File: config.mk
export PLATFORM = asap7
export DESIGN_NAME = spi_regfile
export DESIGN_NICKNAME = d
export VERILOG_FILES = /design/src/rtl/spi_regfile.sv
export SDC_FILE = /design/constraint.sdc
export NUM_CORES = 1
export LEC_CHECK = 0
export BUFFER_PORTS_ARGS = -buffer_cell BUFx2_ASAP7_75t_R
export CORE_UTILIZATION = 28
export CORNER = TC
export DETAILED_ROUTE_END_ITERATION = 8
export MAX_ROUTING_LAYER = M5
export SYNTH_ARGS = -nofsm -noshare
export SYNTH_HDL_FRONTEND = slang
export SYNTH_SLANG_ARGS = --single-unit
File: constraint.sdc
# times in ps, capacitances in fF
create_clock -name clk -period 820 [get_ports clk]
set_clock_uncertainty 5 [all_clocks]
set_input_delay 82 -clock clk [delete_from_list [all_inputs] [get_ports clk]]
set_output_delay 82 -clock clk [all_outputs]
set_load 0.5 [all_outputs]
File: src/rtl/spi_regfile.sv
// spi_regfile: oversampled SPI-slave register file (mode 0, MSB first) with write strobes and frame checking.
// Optional macro SPI_READBACK_EN adds read-back frames on sdo; without it read frames are rejected.
module spi_regfile #(
    parameter int                ADDR_W    = 7,
    parameter int                DATA_W    = 8,
    parameter int                NUM_REGS  = 5,
    parameter logic [DATA_W-1:0] RESET_VAL = '0
) (
    input  logic                       clk,
    input  logic                       rst,
    input  logic                       sclk,
    input  logic                       cs,
    input  logic                       sdi,
    output logic                       sdo,
    output logic [NUM_REGS*DATA_W-1:0] regs,
    output logic                       wr_stb,
    output logic [ADDR_W-1:0]          wr_addr,
    output logic                       frame_err
);
    // state  | meaning
    // IDLE   | waiting for a synced cs falling edge
    // SHIFT  | frame in progress, counting synced sclk rising edges
    // COMMIT | one clk: validate the frame, write a register or flag an error
    localparam int FRAME_W = 1 + ADDR_W + DATA_W;
    localparam int CNT_W   = $clog2(FRAME_W + 2);
    localparam logic [CNT_W-1:0] CNT_SAT  = CNT_W'(FRAME_W + 1);
    localparam logic [CNT_W-1:0] CNT_FULL = CNT_W'(FRAME_W);
    localparam logic [CNT_W-1:0] CNT_ADDR = CNT_W'(ADDR_W);
`ifdef SPI_READBACK_EN
    localparam logic RD_EN = 1'b1;
`else
    localparam logic RD_EN = 1'b0;
`endif

    typedef enum logic [1:0] {IDLE, SHIFT, COMMIT} state_t;

    state_t             state_q, state_d;
    logic [2:0]         sclk_sync_q, sclk_sync_d;
    logic [2:0]         cs_sync_q, cs_sync_d;
    logic [1:0]         sdi_sync_q, sdi_sync_d;
    logic [CNT_W-1:0]   cnt_q, cnt_d;
    logic [FRAME_W-1:0] shreg_q, shreg_d;
    logic [DATA_W-1:0]  regs_q [NUM_REGS];
    logic [DATA_W-1:0]  regs_d [NUM_REGS];
    logic               wr_stb_q, wr_stb_d;
    logic [ADDR_W-1:0]  wr_addr_q, wr_addr_d;
    logic               frame_err_q, frame_err_d;
    logic               cs_pend_q, cs_pend_d;

    logic               sclk_rise, cs_rise, cs_fall;
    logic               f_rw, f_addr_ok, f_len_ok;
    logic [ADDR_W-1:0]  f_addr;
    logic [DATA_W-1:0]  f_data;

    assign sclk_rise = sclk_sync_q[1] & ~sclk_sync_q[2];
    assign cs_rise   = cs_sync_q[1] & ~cs_sync_q[2];
    assign cs_fall   = ~cs_sync_q[1] & cs_sync_q[2];

    assign f_rw     = shreg_q[FRAME_W-1];
    assign f_addr   = shreg_q[DATA_W +: ADDR_W];
    assign f_data   = shreg_q[DATA_W-1:0];
    assign f_len_ok = (cnt_q == CNT_FULL);

    always_comb begin
        f_addr_ok = 1'b0;
        for (int k = 0; k < NUM_REGS; k++) begin
            if (f_addr == ADDR_W'(k)) f_addr_ok = 1'b1;
        end
    end

    always_comb begin
        sclk_sync_d = {sclk_sync_q[1:0], sclk};
        cs_sync_d   = {cs_sync_q[1:0], cs};
        sdi_sync_d  = {sdi_sync_q[0], sdi};
        state_d     = state_q;
        cnt_d       = cnt_q;
        shreg_d     = shreg_q;
        regs_d      = regs_q;
        wr_stb_d    = 1'b0;
        wr_addr_d   = wr_addr_q;
        frame_err_d = 1'b0;
        cs_pend_d   = 1'b0;
        case (state_q)
            IDLE: begin
                if (cs_fall || cs_pend_q) begin
                    state_d = SHIFT;
                    cnt_d   = '0;
                    shreg_d = '0;
                end
            end
            SHIFT: begin
                // a cs rise in the same synced cycle as an sclk rise ends the frame without counting it
                if (cs_rise) begin
                    state_d = COMMIT;
                end else if (sclk_rise) begin
                    shreg_d = {shreg_q[FRAME_W-2:0], sdi_sync_q[1]};
                    if (cnt_q != CNT_SAT) cnt_d = cnt_q + CNT_W'(1);
                end
            end
            COMMIT: begin
                state_d   = IDLE;
                cs_pend_d = cs_fall;
                if (f_len_ok && f_rw && f_addr_ok) begin
                    for (int k = 0; k < NUM_REGS; k++) begin
                        if (f_addr == ADDR_W'(k)) regs_d[k] = f_data;
                    end
                    wr_stb_d  = 1'b1;
                    wr_addr_d = f_addr;
                end else if (!(f_len_ok && !f_rw && RD_EN)) begin
                    frame_err_d = 1'b1;
                end
            end
            default: state_d = IDLE;
        endcase
    end

    // Synchronisers reset low so a cs already low at reset release cannot look like a falling edge.
    always_ff @(posedge clk) begin
        if (rst) begin
            state_q     <= IDLE;
            sclk_sync_q <= '0;
            cs_sync_q   <= '0;
            sdi_sync_q  <= '0;
            cnt_q       <= '0;
            shreg_q     <= '0;
            wr_stb_q    <= 1'b0;
            wr_addr_q   <= '0;
            frame_err_q <= 1'b0;
            cs_pend_q   <= 1'b0;
            for (int k = 0; k < NUM_REGS; k++) regs_q[k] <= RESET_VAL;
        end else begin
            state_q     <= state_d;
            sclk_sync_q <= sclk_sync_d;
            cs_sync_q   <= cs_sync_d;
            sdi_sync_q  <= sdi_sync_d;
            cnt_q       <= cnt_d;
            shreg_q     <= shreg_d;
            wr_stb_q    <= wr_stb_d;
            wr_addr_q   <= wr_addr_d;
            frame_err_q <= frame_err_d;
            cs_pend_q   <= cs_pend_d;
            regs_q      <= regs_d;
        end
    end

`ifdef SPI_READBACK_EN
    logic              sclk_fall;
    logic [DATA_W-1:0] osh_q, osh_d;
    logic              rd_act_q, rd_act_d;
    logic              sdo_q, sdo_d;
    logic [DATA_W-1:0] rd_word;

    assign sclk_fall = ~sclk_sync_q[1] & sclk_sync_q[2];

    // Load on the address-completing rise; the following fall puts the MSB out ahead of the first data rise.
    always_comb begin
        rd_word = '0;
        for (int k = 0; k < NUM_REGS; k++) begin
            if (shreg_d[ADDR_W-1:0] == ADDR_W'(k)) rd_word = regs_q[k];
        end
        osh_d    = osh_q;
        rd_act_d = rd_act_q;
        sdo_d    = sdo_q;
        if (state_q != SHIFT || cs_rise) begin
            osh_d    = '0;
            rd_act_d = 1'b0;
            sdo_d    = 1'b0;
        end else if (sclk_rise && cnt_q == CNT_ADDR && !shreg_d[ADDR_W]) begin
            osh_d    = rd_word;
            rd_act_d = 1'b1;
        end else if (sclk_fall && rd_act_q) begin
            sdo_d = osh_q[DATA_W-1];
            osh_d = osh_q << 1;
        end
    end

    always_ff @(posedge clk) begin
        if (rst) begin
            osh_q    <= '0;
            rd_act_q <= 1'b0;
            sdo_q    <= 1'b0;
        end else begin
            osh_q    <= osh_d;
            rd_act_q <= rd_act_d;
            sdo_q    <= sdo_d;
        end
    end

    assign sdo = sdo_q;
`else
    assign sdo = 1'b0;
`endif

    for (genvar k = 0; k < NUM_REGS; k++) begin : g_regs_out
        assign regs[k*DATA_W +: DATA_W] = regs_q[k];
    end

    assign wr_stb    = wr_stb_q;
    assign wr_addr   = wr_addr_q;
    assign frame_err = frame_err_q;
endmodule

File: asap7_excerpts/config.mk
# From asap7/config.mk (excerpt)
# A value set with ?= is a default, which the design's own settings replace.
export DONT_USE_CELLS          = *x1p*_ASAP7* *xp*_ASAP7*
export DONT_USE_CELLS          += SDF* ICG*
export PLACE_DENSITY ?= 0.60
export MIN_ROUTING_LAYER       ?= M2
export MIN_CLK_ROUTING_LAYER   ?= M4
export MAX_ROUTING_LAYER       ?= M7
File: asap7_excerpts/tech.lef
# From asap7/lef/asap7_tech_1x_201209.lef (excerpt)
LAYER M2
  TYPE ROUTING ;
  DIRECTION HORIZONTAL ;
  WIDTH 0.018 ;
  PITCH 0.045 0.036 ;
END M2
LAYER M3
  TYPE ROUTING ;
  DIRECTION VERTICAL ;
  PITCH 0.036 ;
  WIDTH 0.018 ;
END M3
LAYER M4
  TYPE ROUTING ;
  DIRECTION HORIZONTAL ;
  PITCH 0.048 ;
  WIDTH 0.024 ;
END M4
LAYER M5
  TYPE ROUTING ;
  DIRECTION VERTICAL ;
  PITCH 0.048 ;
  WIDTH 0.024 ;
END M5
LAYER M6
  TYPE ROUTING ;
  DIRECTION HORIZONTAL ;
  PITCH 0.064 ;
  WIDTH 0.032 ;
END M6
LAYER M7
  TYPE ROUTING ;
  DIRECTION VERTICAL ;
  PITCH 0.064 ;
  WIDTH 0.032 ;
  TYPE ROUTING ;
  DIRECTION VERTICAL ;
END M7
# From asap7/lef/asap7sc7p5t_28_R_1x_220121a.lef (excerpt)
SITE asap7sc7p5t
  CLASS CORE ;
  SIZE 0.054 BY 0.270 ;
END asap7sc7p5t
File: asap7_excerpts/setRC.tcl
# From asap7/setRC.tcl (excerpt)
# Resistance in kohm and capacitance in fF, per um of wire. Final timing uses extracted values instead.
set_layer_rc -layer M2 -resistance 4.62311E-02 -capacitance 1.84542E-01
set_layer_rc -layer M3 -resistance 3.63251E-02 -capacitance 1.53955E-01
set_layer_rc -layer M4 -resistance 2.03083E-02 -capacitance 1.89434E-01
set_layer_rc -layer M5 -resistance 1.93005E-02 -capacitance 1.71593E-01
set_layer_rc -layer M6 -resistance 1.18619E-02 -capacitance 1.76146E-01
set_layer_rc -layer M7 -resistance 1.25311E-02 -capacitance 1.47030E-01
set_wire_rc -signal -resistance 3.23151E-02 -capacitance 1.73323E-01
set_wire_rc -clock -resistance 5.13971E-02 -capacitance 1.44549E-01
File: asap7_excerpts/cells.lib
/* Parts of the Liberty data used for synthesis and timing (excerpt, values as in the source).
   Cells: for some kinds of gate, the type with the most total area after synthesis (run 1). Some
   cells of the worst setup path after layout (run 1) are included. Delay tables are given for some
   arcs of that path. All files have the units and conditions of the first. Everything else is left
   out. */
/* asap7/lib/NLDM/asap7sc7p5t_INVBUF_RVT_TT_nldm_220122.lib.gz */
library (asap7sc7p5t_INVBUF_RVT_TT_nldm_211120) {
  delay_model : table_lookup;
  capacitive_load_unit (1,ff);
  leakage_power_unit : "1pW";
  time_unit : "1ps";
  voltage_unit : "1V";
  nom_temperature : 25;
  nom_voltage : 0.7;
  operating_conditions (PVT_0P7V_25C) {
    process : 1;
    temperature : 25;
    voltage : 0.7;
  }
  lu_table_template (delay_template_7x7_x1) {
    variable_1 : input_net_transition;
    variable_2 : total_output_net_capacitance;
  }
  cell (INVx1_ASAP7_75t_R) {
    area : 0.04374;
    leakage_power () {
      value : 51.1588;
    }
    pin (Y) {
      direction : output;
      function : "!A";
      timing () {
        related_pin : "A";
        timing_sense : negative_unate;
        timing_type : combinational;
        cell_fall (delay_template_7x7_x1) {
          index_1 ("5, 10, 20, 40, 80, 160, 320");
          index_2 ("0.72, 1.44, 2.88, 5.76, 11.52, 23.04, 46.08");
          values ( \
            "6.00518, 8.39622, 13.0781, 22.4237, 41.1426, 78.379, 153.031", \
            "7.71302, 10.1596, 14.8368, 24.1492, 42.761, 80.0613, 154.617", \
            "10.1061, 13.3743, 18.4017, 27.697, 46.399, 83.5346, 158.105", \
            "13.269, 17.8226, 24.5832, 35.049, 53.655, 90.7296, 165.181", \
            "17.3575, 23.7179, 33.1966, 47.1425, 68.0362, 105.158, 179.514", \
            "22.5185, 31.2389, 44.3655, 63.7283, 92.1292, 134.491, 208.906", \
            "28.6074, 40.4989, 58.5851, 85.3283, 124.678, 182.428, 267.697" \
          );
        }
      }
    }
    pin (A) {
      direction : input;
      capacitance : 0.619928;
      rise_capacitance : 0.619928;
      fall_capacitance : 0.619647;
    }
  }
}
/* asap7/lib/NLDM/asap7sc7p5t_OA_RVT_TT_nldm_211120.lib.gz */
library (asap7sc7p5t_OA_RVT_TT_nldm_211120) {
  cell (OA211x2_ASAP7_75t_R) {
    area : 0.11664;
    leakage_power () {
      value : 158.446;
    }
    pin (Y) {
      direction : output;
      function : "(A1 * B * C) + (A2 * B * C)";
    }
    pin (A1) {
      direction : input;
      capacitance : 0.488092;
      rise_capacitance : 0.483123;
      fall_capacitance : 0.488092;
    }
    pin (A2) {
      direction : input;
      capacitance : 0.516908;
      rise_capacitance : 0.516651;
      fall_capacitance : 0.516908;
    }
    pin (B) {
      direction : input;
      capacitance : 0.393812;
      rise_capacitance : 0.393812;
      fall_capacitance : 0.387549;
    }
    pin (C) {
      direction : input;
      capacitance : 0.404454;
      rise_capacitance : 0.404454;
      fall_capacitance : 0.395856;
    }
  }
}
/* asap7/lib/NLDM/asap7sc7p5t_SEQ_RVT_TT_nldm_220123.lib */
library (asap7sc7p5t_SEQ_RVT_TT_nldm_220123) {
  cell (DFFHQNx1_ASAP7_75t_R) {
    area : 0.2916;
    leakage_power () {
      value : 229.737;
    }
    pin (QN) {
      direction : output;
      function : "IQN";
    }
    pin (CLK) {
      direction : input;
      capacitance : 0.474736;
      rise_capacitance : 0.474467;
      fall_capacitance : 0.474736;
    }
    pin (D) {
      direction : input;
      capacitance : 0.558822;
      rise_capacitance : 0.558822;
      fall_capacitance : 0.555706;
    }
    ff (IQN,IQNN) {
      clocked_on : "CLK";
      next_state : "!D";
    }
  }
}
/* asap7/lib/NLDM/asap7sc7p5t_SIMPLE_RVT_TT_nldm_211120.lib.gz */
library (asap7sc7p5t_SIMPLE_RVT_TT_nldm_211120) {
  lu_table_template (delay_template_7x7_x1) {
    variable_1 : input_net_transition;
    variable_2 : total_output_net_capacitance;
  }
  cell (OR3x1_ASAP7_75t_R) {
    area : 0.08748;
    pin (Y) {
      direction : output;
      function : "(A) + (B) + (C)";
      timing () {
        related_pin : "A";
        timing_sense : positive_unate;
        timing_type : combinational;
        cell_fall (delay_template_7x7_x1) {
          index_1 ("5, 10, 20, 40, 80, 160, 320");
          index_2 ("0.72, 1.44, 2.88, 5.76, 11.52, 23.04, 46.08");
          values ( \
            "25.7458, 29.3404, 35.2803, 45.5561, 64.7056, 102.143, 176.808", \
            "26.7856, 30.3813, 36.3023, 46.604, 65.7187, 103.179, 177.828", \
            "29.6559, 33.2429, 39.1567, 49.4658, 68.614, 106.062, 180.722", \
            "35.1281, 38.7962, 44.7739, 55.0552, 74.2353, 111.694, 186.353", \
            "43.2963, 47.0516, 53.1983, 63.8639, 83.2008, 120.714, 195.362", \
            "55.0486, 59.0514, 65.3853, 75.8466, 95.5756, 133.269, 208.129", \
            "72.1277, 76.5694, 83.3569, 94.335, 113.851, 151.605, 226.904" \
          );
        }
      }
    }
    pin (A) {
      direction : input;
      capacitance : 0.591509;
      rise_capacitance : 0.591509;
      fall_capacitance : 0.589412;
    }
    pin (B) {
      direction : input;
      capacitance : 0.553062;
      rise_capacitance : 0.541743;
      fall_capacitance : 0.553062;
    }
    pin (C) {
      direction : input;
      capacitance : 0.553348;
      rise_capacitance : 0.540973;
      fall_capacitance : 0.553348;
    }
  }
}
== Yosys cells after proc, flatten, opt, wreduce, memory -nomap -nowiden ==
Index checks and enable logic that the tools add are counted.

* Register bits after elaboration: 81
* Input bits: 5
* Logic and storage cells: 71

* Add/subtract/negate cells: 1
* Equality and inequality tests: 13
* Multiplexer cells: 19
* Bitwise gates (word level): 7
* Reductions and logical operators: 16

{| class="wikitable"
|+ Operators by type and width
! kind !! count
|-
| $mux W16 || 3
|-
| $pmux W16 S2 || 1
|-
| $mux W5 || 4
|-
| $reduce_and A3 Y1 || 5
|-
| $eq A7 B2 Y1 const B || 2
|-
| $ne A2 B2 Y1 const B || 5
|-
| $pmux W5 S2 || 1
|-
| $eq A7 B1 Y1 const B || 1
|-
| $eq A7 B3 Y1 const B || 1
|-
| $logic_not A7 Y1 || 1
|-
| $mux W1 || 7
|-
| $add A5 B1 Y5 const B || 1
|-
| $eq A5 B5 Y1 const B || 1
|-
| $ne A5 B5 Y1 const B || 1
|-
| $reduce_and A5 Y1 || 1
|-
| $mux W2 || 2
|-
| $not A1 Y1 || 4
|-
| $pmux W2 S2 || 1
|-
| $reduce_and A2 Y1 || 2
|-
| $reduce_and A4 Y1 || 1
|-
| $and A1 B1 Y1 || 3
|-
| $eq A2 B1 Y1 const B || 1
|-
| $eq A2 B2 Y1 const B || 1
|-
| $logic_and A1 B1 Y1 || 2
|-
| 4 further kinds || 4
|}

== Longest topological paths before layout ==
Gate-level depths: netlist (run 1).

* Depth after elaboration: 8
* Depth in mapped cells: 7
* Gate-level depth less buffers: 5

== Least setup slack after synthesis (run 1) ==
Ideal clock, no wire load.

* Kind: reg2reg
* Start point: register cnt_q[2]
* End point: register regs_q (netlist bit regs[37])
* Setup time: 20.2 ps
* Arrival time: 266.9 ps
* Data required time: 794.8 ps
* Path slack: 528.0 ps
* Stages on the path, launching flop included: 8
* Path buffers: 2
* Period minus slack after synthesis: 292.0 ps
* Path through: DFFHQNx1 -> NAND2x1 -> OR4x1 -> OR5x1 -> BUFx3 -> BUFx4f -> NAND2x1 -> OA211x2

* Word-level cells in the longest chain between the ends: 4

{| class="wikitable"
|+ RTL lines
! item !! line !! source
|-
| start, declared || 41 || <nowiki>logic [CNT_W-1:0] cnt_q, cnt_d;</nowiki>
|-
| start signal, assigned || 136 || <nowiki>cnt_q <= cnt_d;</nowiki>
|-
| $eq A5 B5 Y1 || 62 || <nowiki>assign f_len_ok = (cnt_q == CNT_FULL);</nowiki>
|-
| $logic_and A1 B1 Y1 (2 in series) || 103 || <nowiki>if (f_len_ok && f_rw && f_addr_ok) begin</nowiki>
|-
| $reduce_and A3 Y1 (no source line) || -- ||
|-
| end signal, assigned || 142 || <nowiki>regs_q <= regs_d;</nowiki>
|-
| end, declared || 43 || <nowiki>logic [DATA_W-1:0] regs_q [NUM_REGS];</nowiki>
|}

Every way passes these cells.
A chain may end at the register's enable or synchronous reset.

== Worst setup path after layout (run 1) ==
* Start point: register state_q[0]
* End point: register regs_q (netlist bit regs[20])

* Word-level cells in the longest chain between the ends: 2

{| class="wikitable"
|+ RTL lines
! item !! line !! source
|-
| start, declared || 37 || <nowiki>state_t state_q, state_d;</nowiki>
|-
| start signal, assigned || 132 || <nowiki>state_q <= state_d;</nowiki>
|-
| $eq A2 B2 Y1 || 83 || <nowiki>case (state_q)</nowiki>
|-
| $reduce_and A3 Y1 (no source line) || -- ||
|}

Every way passes these cells.

== The excerpt's cells in the synthesized netlist (run 1) ==
{| class="wikitable"
|+ Cells by type
! cell !! count !! area of all instances (µm²)
|-
| DFFHQNx1 || 81 || 23.620
|-
| OA211x2 || 44 || 5.132
|-
| INVx1 || 71 || 3.106
|-
| OR3x1 || 22 || 1.925
|-
| other types (24) || 159 || 15.396
|-
| total || 377 || 49.178
|}

== Cell delays on the worst setup path of the routed design (run 1) ==
Extracted parasitics: loads include the wires, and delays are computed at the effective capacitance, not at the whole load.

* Kind: reg2reg
* Launch clock arrival: 63.7 ps

{| class="wikitable"
|+ Arc by arc
! cell !! arc !! transitions !! wire delay to the input (ps) !! input slew (ps) !! fanout !! output load (fF) !! cell delay (ps)
|-
| DFFHQNx1 || CLK -> QN || rise -> rise || 0.0 || 25.5 || 14 || 10.96 || 99.5
|-
| INVx1 || A -> Y || rise -> fall || 0.7 || 109.9 || 4 || 3.17 || 38.8
|-
| OR3x1 || A -> Y || fall -> fall || 0.2 || 46.0 || 3 || 2.09 || 42.6
|-
| OR3x1 || C -> Y || fall -> fall || 0.4 || 22.5 || 18 || 14.20 || 76.8
|-
| NOR2x1 || A -> Y || fall -> rise || 4.8 || 109.7 || 8 || 5.14 || 49.9
|-
| OA211x2 || A2 -> Y || rise -> rise || 0.2 || 64.9 || 1 || 0.76 || 38.4
|}

* Arrival time: 416.2 ps
* Data required time: 867.9 ps
* Path slack: 451.6 ps

==> results of run 1 <==
-- registers in the layout (all words and copies together) (netlist names) --
name and flops:
cs_pend_q 1, cs_sync_q 3, sclk_sync_q 3, state_q 2, regs 40, cnt_q 5, frame_err 1, wr_stb 1
shreg_q 16, wr_addr 7, sdi_sync_q 2
-- layer usage --
metal | share of wire [%] | GRT usage [%] | vias up
M1 | - | - | 1329
M2 | 41 | 11.1 | 1717
M3 | 47 | 9.40 | 162
M4 | 8.8 | 2.30 | 37
M5 | 3.0 | 1.54 | 0
M6 | 0 | - | 0
M7 | 0 | - | -
-- cell usage in the layout (no fill, tap or decap) --
cell	instances
NAND2x1	34
OR4x1	5
AND3x1	19
AOI21x1	3
NAND3x1	1
OR5x1	9
AO32x1	1
OA21x2	19
OR2x2	1
INVx1	71
NOR2x1	14
BUFx4	9
BUFx4f	1
INVx5	1
OAI21x1	2
BUFx10	2
AOI211x1	1
BUFx24	2
TIELOx1	1
AND4x1	2
AO211x2	2
OR3x1	22
AO221x1	1
INVx6	1
AO21x1	3
AND2x2	16
BUFx2	53
BUFx3	1
OA211x2	44
DFFHQNx1	81
NOR2x2	1
-- kinds of logic (layout without fill, tap and decap cells) --
group,after synthesis,after routing,share of synthesized area (%)
other,1,1,0.0889
buffers and inverters,95,141,10.9
and+or+nand+nor,124,124,23.1
DFF,81,81,48.0
AOI/OAI and AO/OA,76,76,17.9
-- critical path, cell delays in order, from the launching register on --
cell      delay (ps)
DFFHQNx1         100
INVx1             39
OR3x1             43
OR3x1             77
NOR2x1            50
OA211x2           38
-- report_power, final --
group | leakage (nW) | switching, mW | internal, mW | total (mW)
Combinational | 33.8 | 0.00370 | 0.00128 | 0.00502
Sequential | 17.8 | 0.000511 | 0.117 | 0.117
Clock | 3.54 | 0.0427 | 0.0579 | 0.101
Total | 55.1 | 0.0469 | 0.176 | 0.223
-- through the flow --
step           total power [mW]  utilization [%]  hold WS [ps]
6_report                  0.223             32.9          28.4
5_1_grt                   0.227             32.9          24.3
4_1_cts                   0.224             32.9          27.2
3_5_place_dp              0.127             31.4          44.7
3_3_place_gp              0.127             31.4          44.2
2_1_floorplan             0.127                -          43.9
-- final cells by class --
| type | instances | area [sq um] |
|---|---|---|
| Sequential cell | 81 | 23.6 |
| Multi-Input combinational cell | 200 | 20.2 |
| Tie cell | 1 | 0.0437 |
| Clock buffer | 14 | 2.32 |
| Inverter | 71 | 3.11 |
| Fill cell | 801 | 115 |
| Timing Repair Buffer | 54 | 3.95 |
| Tap cell | 96 | 2.80 |
| Clock inverter | 2 | 0.219 |
-- final timing paths --
kind / from / to / slack (ps) / cells past startpoint
worst max-delay path: state_q[0]$_SDFFE_PP0P_ / regs[20]$_SDFFE_PP0P_ / 452 / 5
worst min-delay path: cs / cs_sync_q[0]$_SDFF_PP0_ / 28 / 2
worst max register to register: state_q[0]$_SDFFE_PP0P_ / regs[20]$_SDFFE_PP0P_ / 452 / 5
worst min register to register: cs_sync_q[0]$_SDFF_PP0_ / cs_sync_q[1]$_SDFF_PP0_ / 44 / 1
==> impl_metrics.json, run 1 <==
{
  "syn2layout_area_growth_pct": 14.3,
  "die_x_um": 15.3,
  "via_per_inst": 6.25,
  "cp.arrival_ps": 416,
  "ant_nets": 0,
  "drtPass1Iterations": 4,
  "num_io_pins": 55,
  "core_area_sq_um": 171,
  "finalNonFillerCells": 519,
  "final-max-slew-violation-count": 0,
  "synth_commonest_cells": "DFFHQNx1, INVx1, OA211x2",
  "finalHoldViolCount": 0,
  "wirelength_um": 927,
  "grtUsageTotal_pct": 6.47,
  "rsz0062_at_grt": "no",
  "drc": 0,
  "endpoint_kind": "flop",
  "pwr_density_cell_nw_per_um2": 3960,
  "rows": 48,
  "finalCritPeriodShare_pct": 44.9,
  "hp-class": "in2reg",
  "gp_congestion": 0.580,
  "synth_seq_area_share_pct": 48.0,
  "fmax_mhz": 2710,
  "die_area_sq_um": 233,
  "initial_core_util_pct": 28.8,
  "synthTopCellsByArea": "DFFHQNx1, OA211x2, INVx1, NAND2x1, OA21x2",
  "wl_m4_um": 82,
  "yosysMostFrequentCell": "DFFHQNx1",
  "wirelength_m2_um": 381,
  "tns_ps": 0,
  "worst_pin_slew_ps": 200,
  "grt_pass1_wl_um": 1460,
  "slew_headroom_pct": 37.6,
  "ir_drop_mv": 1.25,
  "post-place-ws_ps": 456,
  "hold_buffers": 0,
  "setup_viol": 0,
  "yosys_most_used_dff": "DFFHQNx1",
  "crit_type": "reg2reg",
  "first_global_vias": 2938,
  "synthArstFlopShare_pct": 0,
  "vias": 3245,
  "status": "completed",
  "postPlaceCellArea_sq_um": 53.7,
  "first_iter_violations": 104,
  "cts_htree_levels": 3,
  "clkTransAtPathRegs_ps": 26,
  "syn_nets": 382,
  "cts.repair.resized": 0,
  "yosysWarningCount": 1,
  "design_area_sq_um": 56.2,
  "cts_setup_buffers": 0,
  "crit_path_start_kind": "flop",
  "grt-ovfl-total": 0,
  "portBuffers": 53,
  "syn-instance-count": 377,
  "final.min_clock_period_ps": 368,
  "synth.distinct_cells": 28,
  "synth_top_area_share_pct": 48.0,
  "required_ps": 868,
  "path_max_fanout": 18,
  "leakagePower_nw": 55.1,
  "maxCapViolCount": 0,
  "root_buffer": "BUFx4",
  "hpwl_um": 635,
  "syn_area_sq_um": 49.2,
  "grt_max_degree": 44,
  "clk_latency_ps": 64,
  "nets": 423,
  "postLayoutSetupSlackWorst_ps": 452,
  "cts_sinks": 81,
  "cts_tree": "done",
  "avgRoutedWirePerCell_um": 1.79,
  "cts_buffers": 9,
  "syn_avg_cell_area_sq_um": 0.130,
  "yosysTopAreaCell": "DFFHQNx1",
  "dieHeight_um": 15.3,
  "cts_buffer_depth": 2,
  "ys_seq_elements": 81,
  "wl_m3_um": 433,
  "diodes": 0,
  "drive_above_1_share_pct": 36.2,
  "placed_cells": 503
}
Note: power is estimated with default switching activity, not from simulation.
==> inputs of run 2 (changes only) <==
--- a/config.mk
+++ b/config.mk
@@ -5,6 +5,7 @@
 export SDC_FILE = /design/constraint.sdc
 export NUM_CORES = 1
 export LEC_CHECK = 0
+export ABC_AREA = 1
 export BUFFER_PORTS_ARGS = -buffer_cell BUFx2_ASAP7_75t_R
 export CORE_UTILIZATION = 28
 export CORNER = TC
==> constraint.sdc (replaced) <==
# times in ps, capacitances in fF
create_clock -name clk -period 300 [get_ports clk]
set_clock_uncertainty 5 [all_clocks]
set_input_delay 30 -clock clk [delete_from_list [all_inputs] [get_ports clk]]
set_output_delay 30 -clock clk [all_outputs]
set_load 0.5 [all_outputs]
==> impl_metrics.json, run 2 <==
{
  "hpwl_um": 759,
  "syn2layout_area_growth_pct": 14.9,
  "postLayoutSetupSlackWorst_ps": 16.3,
  "synth_commonest_cells": "DFFHQNx1, INVx1, AOI21x1",
  "diodes": 0,
  "tns_ps": 0,
  "ant_nets": 0,
  "postLayoutCoreUtil_pct": 32.7,
  "cts_htree_levels": 3,
  "first_global_vias": 3627,
  "postPlaceCellArea_sq_um": 64.6,
  "grt-ovfl-total": 0,
  "synthArstFlopShare_pct": 0,
  "syn_area_sq_um": 58.9,
  "crit_path_start_kind": "flop",
  "maxCapViolCount": 0,
  "final.min_clock_period_ps": 284,
  "cp.arrival_ps": 339,
  "finalCritPeriodShare_pct": 94.6,
  "largest_reg_flops": 40,
  "initial_core_util_pct": 28.4,
  "num_io_pins": 55,
  "ys_seq_elements": 81,
  "wirelength_m2_um": 421,
  "core_area_sq_um": 207,
  "grt_max_degree": 58,
  "avgRoutedWirePerCell_um": 1.75,
  "synth_top_area_share_pct": 40.1,
  "cts.repair.resized": 0,
  "post-place-ws_ps": 28.3,
  "drtPass1Iterations": 3,
  "path_delay_family": "simple AND/OR/NAND/NOR gates",
  "synth.distinct_cells": 25,
  "status": "completed",
  "ir_drop_mv": 3.55,
  "drc": 0,
  "endpoint_kind": "flop",
  "cts_tree": "done",
  "yosysWarningCount": 1,
  "slew_headroom_pct": 55.1,
  "worst_pin_slew_ps": 144,
  "grtUsageTotal_pct": 6.70,
  "hold_slack_ps": 9.25,
  "cts_buffers": 9,
  "nets": 508,
  "final-max-slew-violation-count": 0,
  "yosys_most_used_dff": "DFFHQNx1",
  "fmax_mhz": 3530,
  "die_x_um": 16.5,
  "gp_congestion": 0.548,
  "syn_avg_cell_area_sq_um": 0.133,
  "pwr_density_cell_nw_per_um2": 11600,
  "setup_viol": 0,
  "drive_above_1_share_pct": 23.0,
  "syn_nets": 448,
  "leakagePower_nw": 59.7,
  "synth_seq_area_share_pct": 40.1,
  "first_iter_violations": 49,
  "path_max_fanout": 35,
  "design_area_sq_um": 67.7,
  "yosysMostFrequentCell": "DFFHQNx1",
  "synthTopCellsByArea": "DFFHQNx1, NAND3x1, AOI21x1, OAI21x1, INVx1",
  "required_ps": 355,
  "wl_m4_um": 71,
  "slowest_delay_ps": 75,
  "wl_m3_um": 553,
  "rsz0062_at_grt": "no",
  "yosysTopAreaCell": "DFFHQNx1",
  "finalHoldViolCount": 0,
  "root_buffer": "BUFx4",
  "clk_latency_ps": 67,
  "hp-class": "in2reg",
  "wirelength_um": 1080,
  "via_per_inst": 6.01,
  "cp.buffers_inverters": 1,
  "clkTransAtPathRegs_ps": 28,
  "die_area_sq_um": 272,
  "syn-instance-count": 443,
  "layout_commonest_cell": "DFFHQNx1",
  "cp_slowest_cell": "DFFHQNx1",
  "dieHeight_um": 16.5,
  "crit_type": "reg2reg",
  "cts_buffer_depth": 2,
  "portBuffers": 53,
  "vias": 3692,
  "grt_pass1_wl_um": 1740,
  "cts_sinks": 81,
  "rows": 53,
  "fillers": 974,
  "crit_chain": "NAND2x1, NOR2x1, OAI21x1, NOR3x2, BUFx10, NAND3x1, AOI21x1",
  "mostFrequentLayoutCells": "DFFHQNx1, INVx1, BUFx2"
}
## run 2: routing by layer
metal | global-route usage, % | up-vias | part of all wire, %
M1 | - | 1537 | -
M2 | 10.6 | 1998 | 39
M3 | 10.7 | 120 | 51
M4 | 2.39 | 37 | 6.6
M5 | 1.35 | 0 | 2.8
M6 | - | 0 | 0
M7 | - | - | 0
## run 2: worst paths after layout
| kind | start | to | slack [ps] | cells after the start |
|---|---|---|---|---|
| setup / recovery | shreg_q[8]$_SDFFE_PP0P_ | regs[2]$_SDFFE_PP0P_ | 16 | 7 |
| hold reg to reg | sclk_sync_q[0]$_SDFF_PP0_ | sclk_sync_q[1]$_SDFF_PP0_ | 44 | 1 |
| setup reg to reg | shreg_q[8]$_SDFFE_PP0P_ | regs[2]$_SDFFE_PP0P_ | 16 | 7 |
| hold / removal | sclk | sclk_sync_q[0]$_SDFF_PP0_ | 9 | 4 |
## run 2: final cells by class
class                           count  area, sq um  share of cell area (%)
Clock buffer                       12         2.00                    2.95
Clock inverter                      4        0.642                   0.948
Sequential cell                    81         23.6                    34.9
Multi-Input combinational cell    254         28.5                    42.2
Tap cell                          106         3.09                    4.57
Timing Repair Buffer               75         6.05                    8.94
Tie cell                            1       0.0437                  0.0646
Inverter                           81         3.69                    5.45
## run 2: report_power, final
| part | leakage [nW] | total (mW) | internal [mW] | switching (mW) |
|---|---|---|---|---|
| Sequential | 17.8 | 0.350 | 0.338 | 0.0118 |
| Combinational | 38.6 | 0.163 | 0.0484 | 0.115 |
| Clock | 3.35 | 0.269 | 0.143 | 0.126 |
| Total | 59.7 | 0.782 | 0.529 | 0.252 |
## run 2: cell families after synthesis
group	count (synthesis)	share of synthesized area, %
DFF	81	40.1
AOI/OAI and AO/OA	115	21.8
xor gates and xnor gates	1	0.272
buffers and inverters	107	11.3
and+or+nand+nor	138	26.4
other	1	0.0743
## run 2: worst register-to-register path: cells and delay by family (launching register included)
kind | cells | stage delay [ps]
DFF | 1 | 75
AOI/OAI and AO/OA | 2 | 38
buffers and inverters | 1 | 37
and+or+nand+nor | 4 | 123
## run 2: per-stage QoR
step / total power, mW / instances
after floorplan: 0.500 / 443
after global placement: 0.525 / 592
after detailed placement: 0.527 / 592
after CTS: 0.789 / 614
after global routing: 0.807 / 614
final: 0.782 / 614
## run 2: what timing repair did
| item | CTS | global route |
|---|---|---|
| hold endpoints to repair | 3 | 0 |
| setup buffers | 0 | 0 |
| hold buffers | 6 | 0 |
==> inputs of run 3 (changes only) <==
--- a/config.mk
+++ b/config.mk
@@ -11,6 +11,7 @@
 export CORNER = TC
 export DETAILED_ROUTE_END_ITERATION = 8
 export MAX_ROUTING_LAYER = M5
+export PLACE_DENSITY = 0.48
 export SYNTH_ARGS = -nofsm -noshare
 export SYNTH_HDL_FRONTEND = slang
 export SYNTH_SLANG_ARGS = --single-unit
==> constraint.sdc (replaced) <==
# times in ps, capacitances in fF
create_clock -name clk -period 245 [get_ports clk]
set_clock_uncertainty 5 [all_clocks]
set_input_delay 24.5 -clock clk [delete_from_list [all_inputs] [get_ports clk]]
set_output_delay 24.5 -clock clk [all_outputs]
set_load 0.5 [all_outputs]
==> impl_metrics.json, run 3 (synthesized netlist as in run 2, its figures left out) <==
{
  "mostFrequentLayoutCells": "DFFHQNx1, INVx1, BUFx2",
  "clkTransAtPathRegs_ps": 26,
  "hp-class": "in2reg",
  "portBuffers": 53,
  "status": "complete, but fails checks",
  "drive_above_1_share_pct": 31.1,
  "ant_nets": 0,
  "rows": 53,
  "setup_viol": 48,
  "placed_cells": 631,
  "finalNonFillerCells": 663,
  "final.min_clock_period_ps": 258,
  "crit_type": "reg2reg",
  "layout_commonest_cell": "DFFHQNx1",
  "maxCapViolCount": 0,
  "drc": 0,
  "fmax_mhz": 3870,
  "cts_buffers": 9,
  "diodes": 0,
  "path_delay_family": "simple AND/OR/NAND/NOR gates",
  "wirelength_um": 1170,
  "violations": "setup timing",
  "postLayoutSetupSlackWorst_ps": -13.5,
  "slowest_delay_ps": 78,
  "core_area_sq_um": 207,
  "post-place-ws_ps": -18.6,
  "syn2layout_area_growth_pct": 25.4,
  "gp_congestion": 0.550,
  "path_max_fanout": 5,
  "worst_pin_slew_ps": 94.9,
  "pwr_density_cell_nw_per_um2": 14300,
  "crit_chain": "BUFx3, NOR2x1, NAND2x1, AOI21x1, NAND3x2, BUFx6f, NAND2x1, AND3x1",
  "die_x_um": 16.5,
  "cp.arrival_ps": 305,
  "grtUsageTotal_pct": 7.26,
  "finalHoldViolCount": 0,
  "slew_headroom_pct": 70.3,
  "grt_pass1_wl_um": 1890,
  "via_per_inst": 5.81,
  "cp_slowest_cell": "DFFHQNx2",
  "crit_path_frequent_cell": "NAND2x1",
  "avgRoutedWirePerCell_um": 1.77,
  "drtPass1Iterations": 3,
  "final-max-slew-violation-count": 0,
  "cts_htree_levels": 3,
  "cp.buffers_inverters": 2,
  "cts_sinks": 81,
  "crit_path_start_kind": "flop",
  "hpwl_um": 849,
  "clk_latency_ps": 65,
  "required_ps": 291,
  "die_area_sq_um": 272,
  "postLayoutCoreUtil_pct": 35.6,
  "rsz0062_at_grt": "yes",
  "finalCritPeriodShare_pct": 106,
  "first_iter_violations": 54,
  "vias": 3849,
  "grt_max_degree": 25,
  "cts_tree": "done",
  "root_buffer": "BUFx4",
  "dieHeight_um": 16.5,
  "ir_drop_mv": 3.81,
  "first_global_vias": 3780,
  "largest_reg_flops": 40,
  "nets": 557,
  "endpoint_kind": "flop",
  "grt-ovfl-total": 0,
  "leakagePower_nw": 72.2,
  "cts_buffer_depth": 2,
  "initial_core_util_pct": 28.4,
  "num_io_pins": 55
}
## run 3: where the power goes
group | switching [mW] | internal, mW
clock | 0.147 | 0.232
combinational | 0.154 | 0.0930
sequential | 0.0131 | 0.414
total | 0.314 | 0.739
## run 3: path summary, 6_finish.rpt
kind / start / endpoint / slack [ps] / cells after the start
worst max-delay path: shreg_q[10]$_SDFFE_PP0P_ / wr_addr[1]$_SDFFE_PP0P_ / -13 / 8
worst min-delay path: sdi / sdi_sync_q[0]$_SDFF_PP0_ / 5 / 4
worst max register to register: shreg_q[10]$_SDFFE_PP0P_ / wr_addr[1]$_SDFFE_PP0P_ / -13 / 8
worst min register to register: sclk_sync_q[0]$_SDFF_PP0_ / sclk_sync_q[1]$_SDFF_PP0_ / 43 / 1
## run 3: metrics by stage
step           total power, mW  area (sq um)  hold WS [ps]  TNS, ps
2_1_floorplan            0.613          59.4          26.5     -503
3_3_place_gp             0.683          68.5          43.3     -415
3_5_place_dp             0.684          68.5          43.5     -643
4_1_cts                   1.06          73.6          1.86     -625
5_1_grt                   1.08          73.8        0.0884     -844
6_report                  1.05          73.8          4.95     -378
## run 3: final cells by class
type / instances / area [sq um]
fillers: 995 / 133
multi-input cells: 254 / 29.0
flip-flops and latches: 81 / 23.6
repair buffers: 124 / 11.2
inverters: 81 / 3.70
well taps: 106 / 3.09
clock buffers: 15 / 2.76
clock inverters: 1 / 0.321
tie cells: 1 / 0.0437
## run 3: per-layer routing
metal | global-route usage (%) | wire length [um]
M2 | 12.9 | 516
M3 | 11.0 | 564
M4 | 2.30 | 72
M5 | 1.09 | 21
M6 | - | 0
M7 | - | 0
## run 3: worst register-to-register path, stage delays in order (launching register included)
cell      delay, ps
DFFHQNx2         78
BUFx3            28
NOR2x1           12
NAND2x1          12
AOI21x1          20
NAND3x2          25
BUFx6f           28
NAND2x1          12
AND3x1           26
## run 3: timing repair
action,CTS,global route
setup buffers,4,1
endpoints found under the hold margin,8,1
resized for setup,14,9
cloned,3,0
pin swaps,5,3
setup endpoints to repair,52,49
hold buffers,8,1
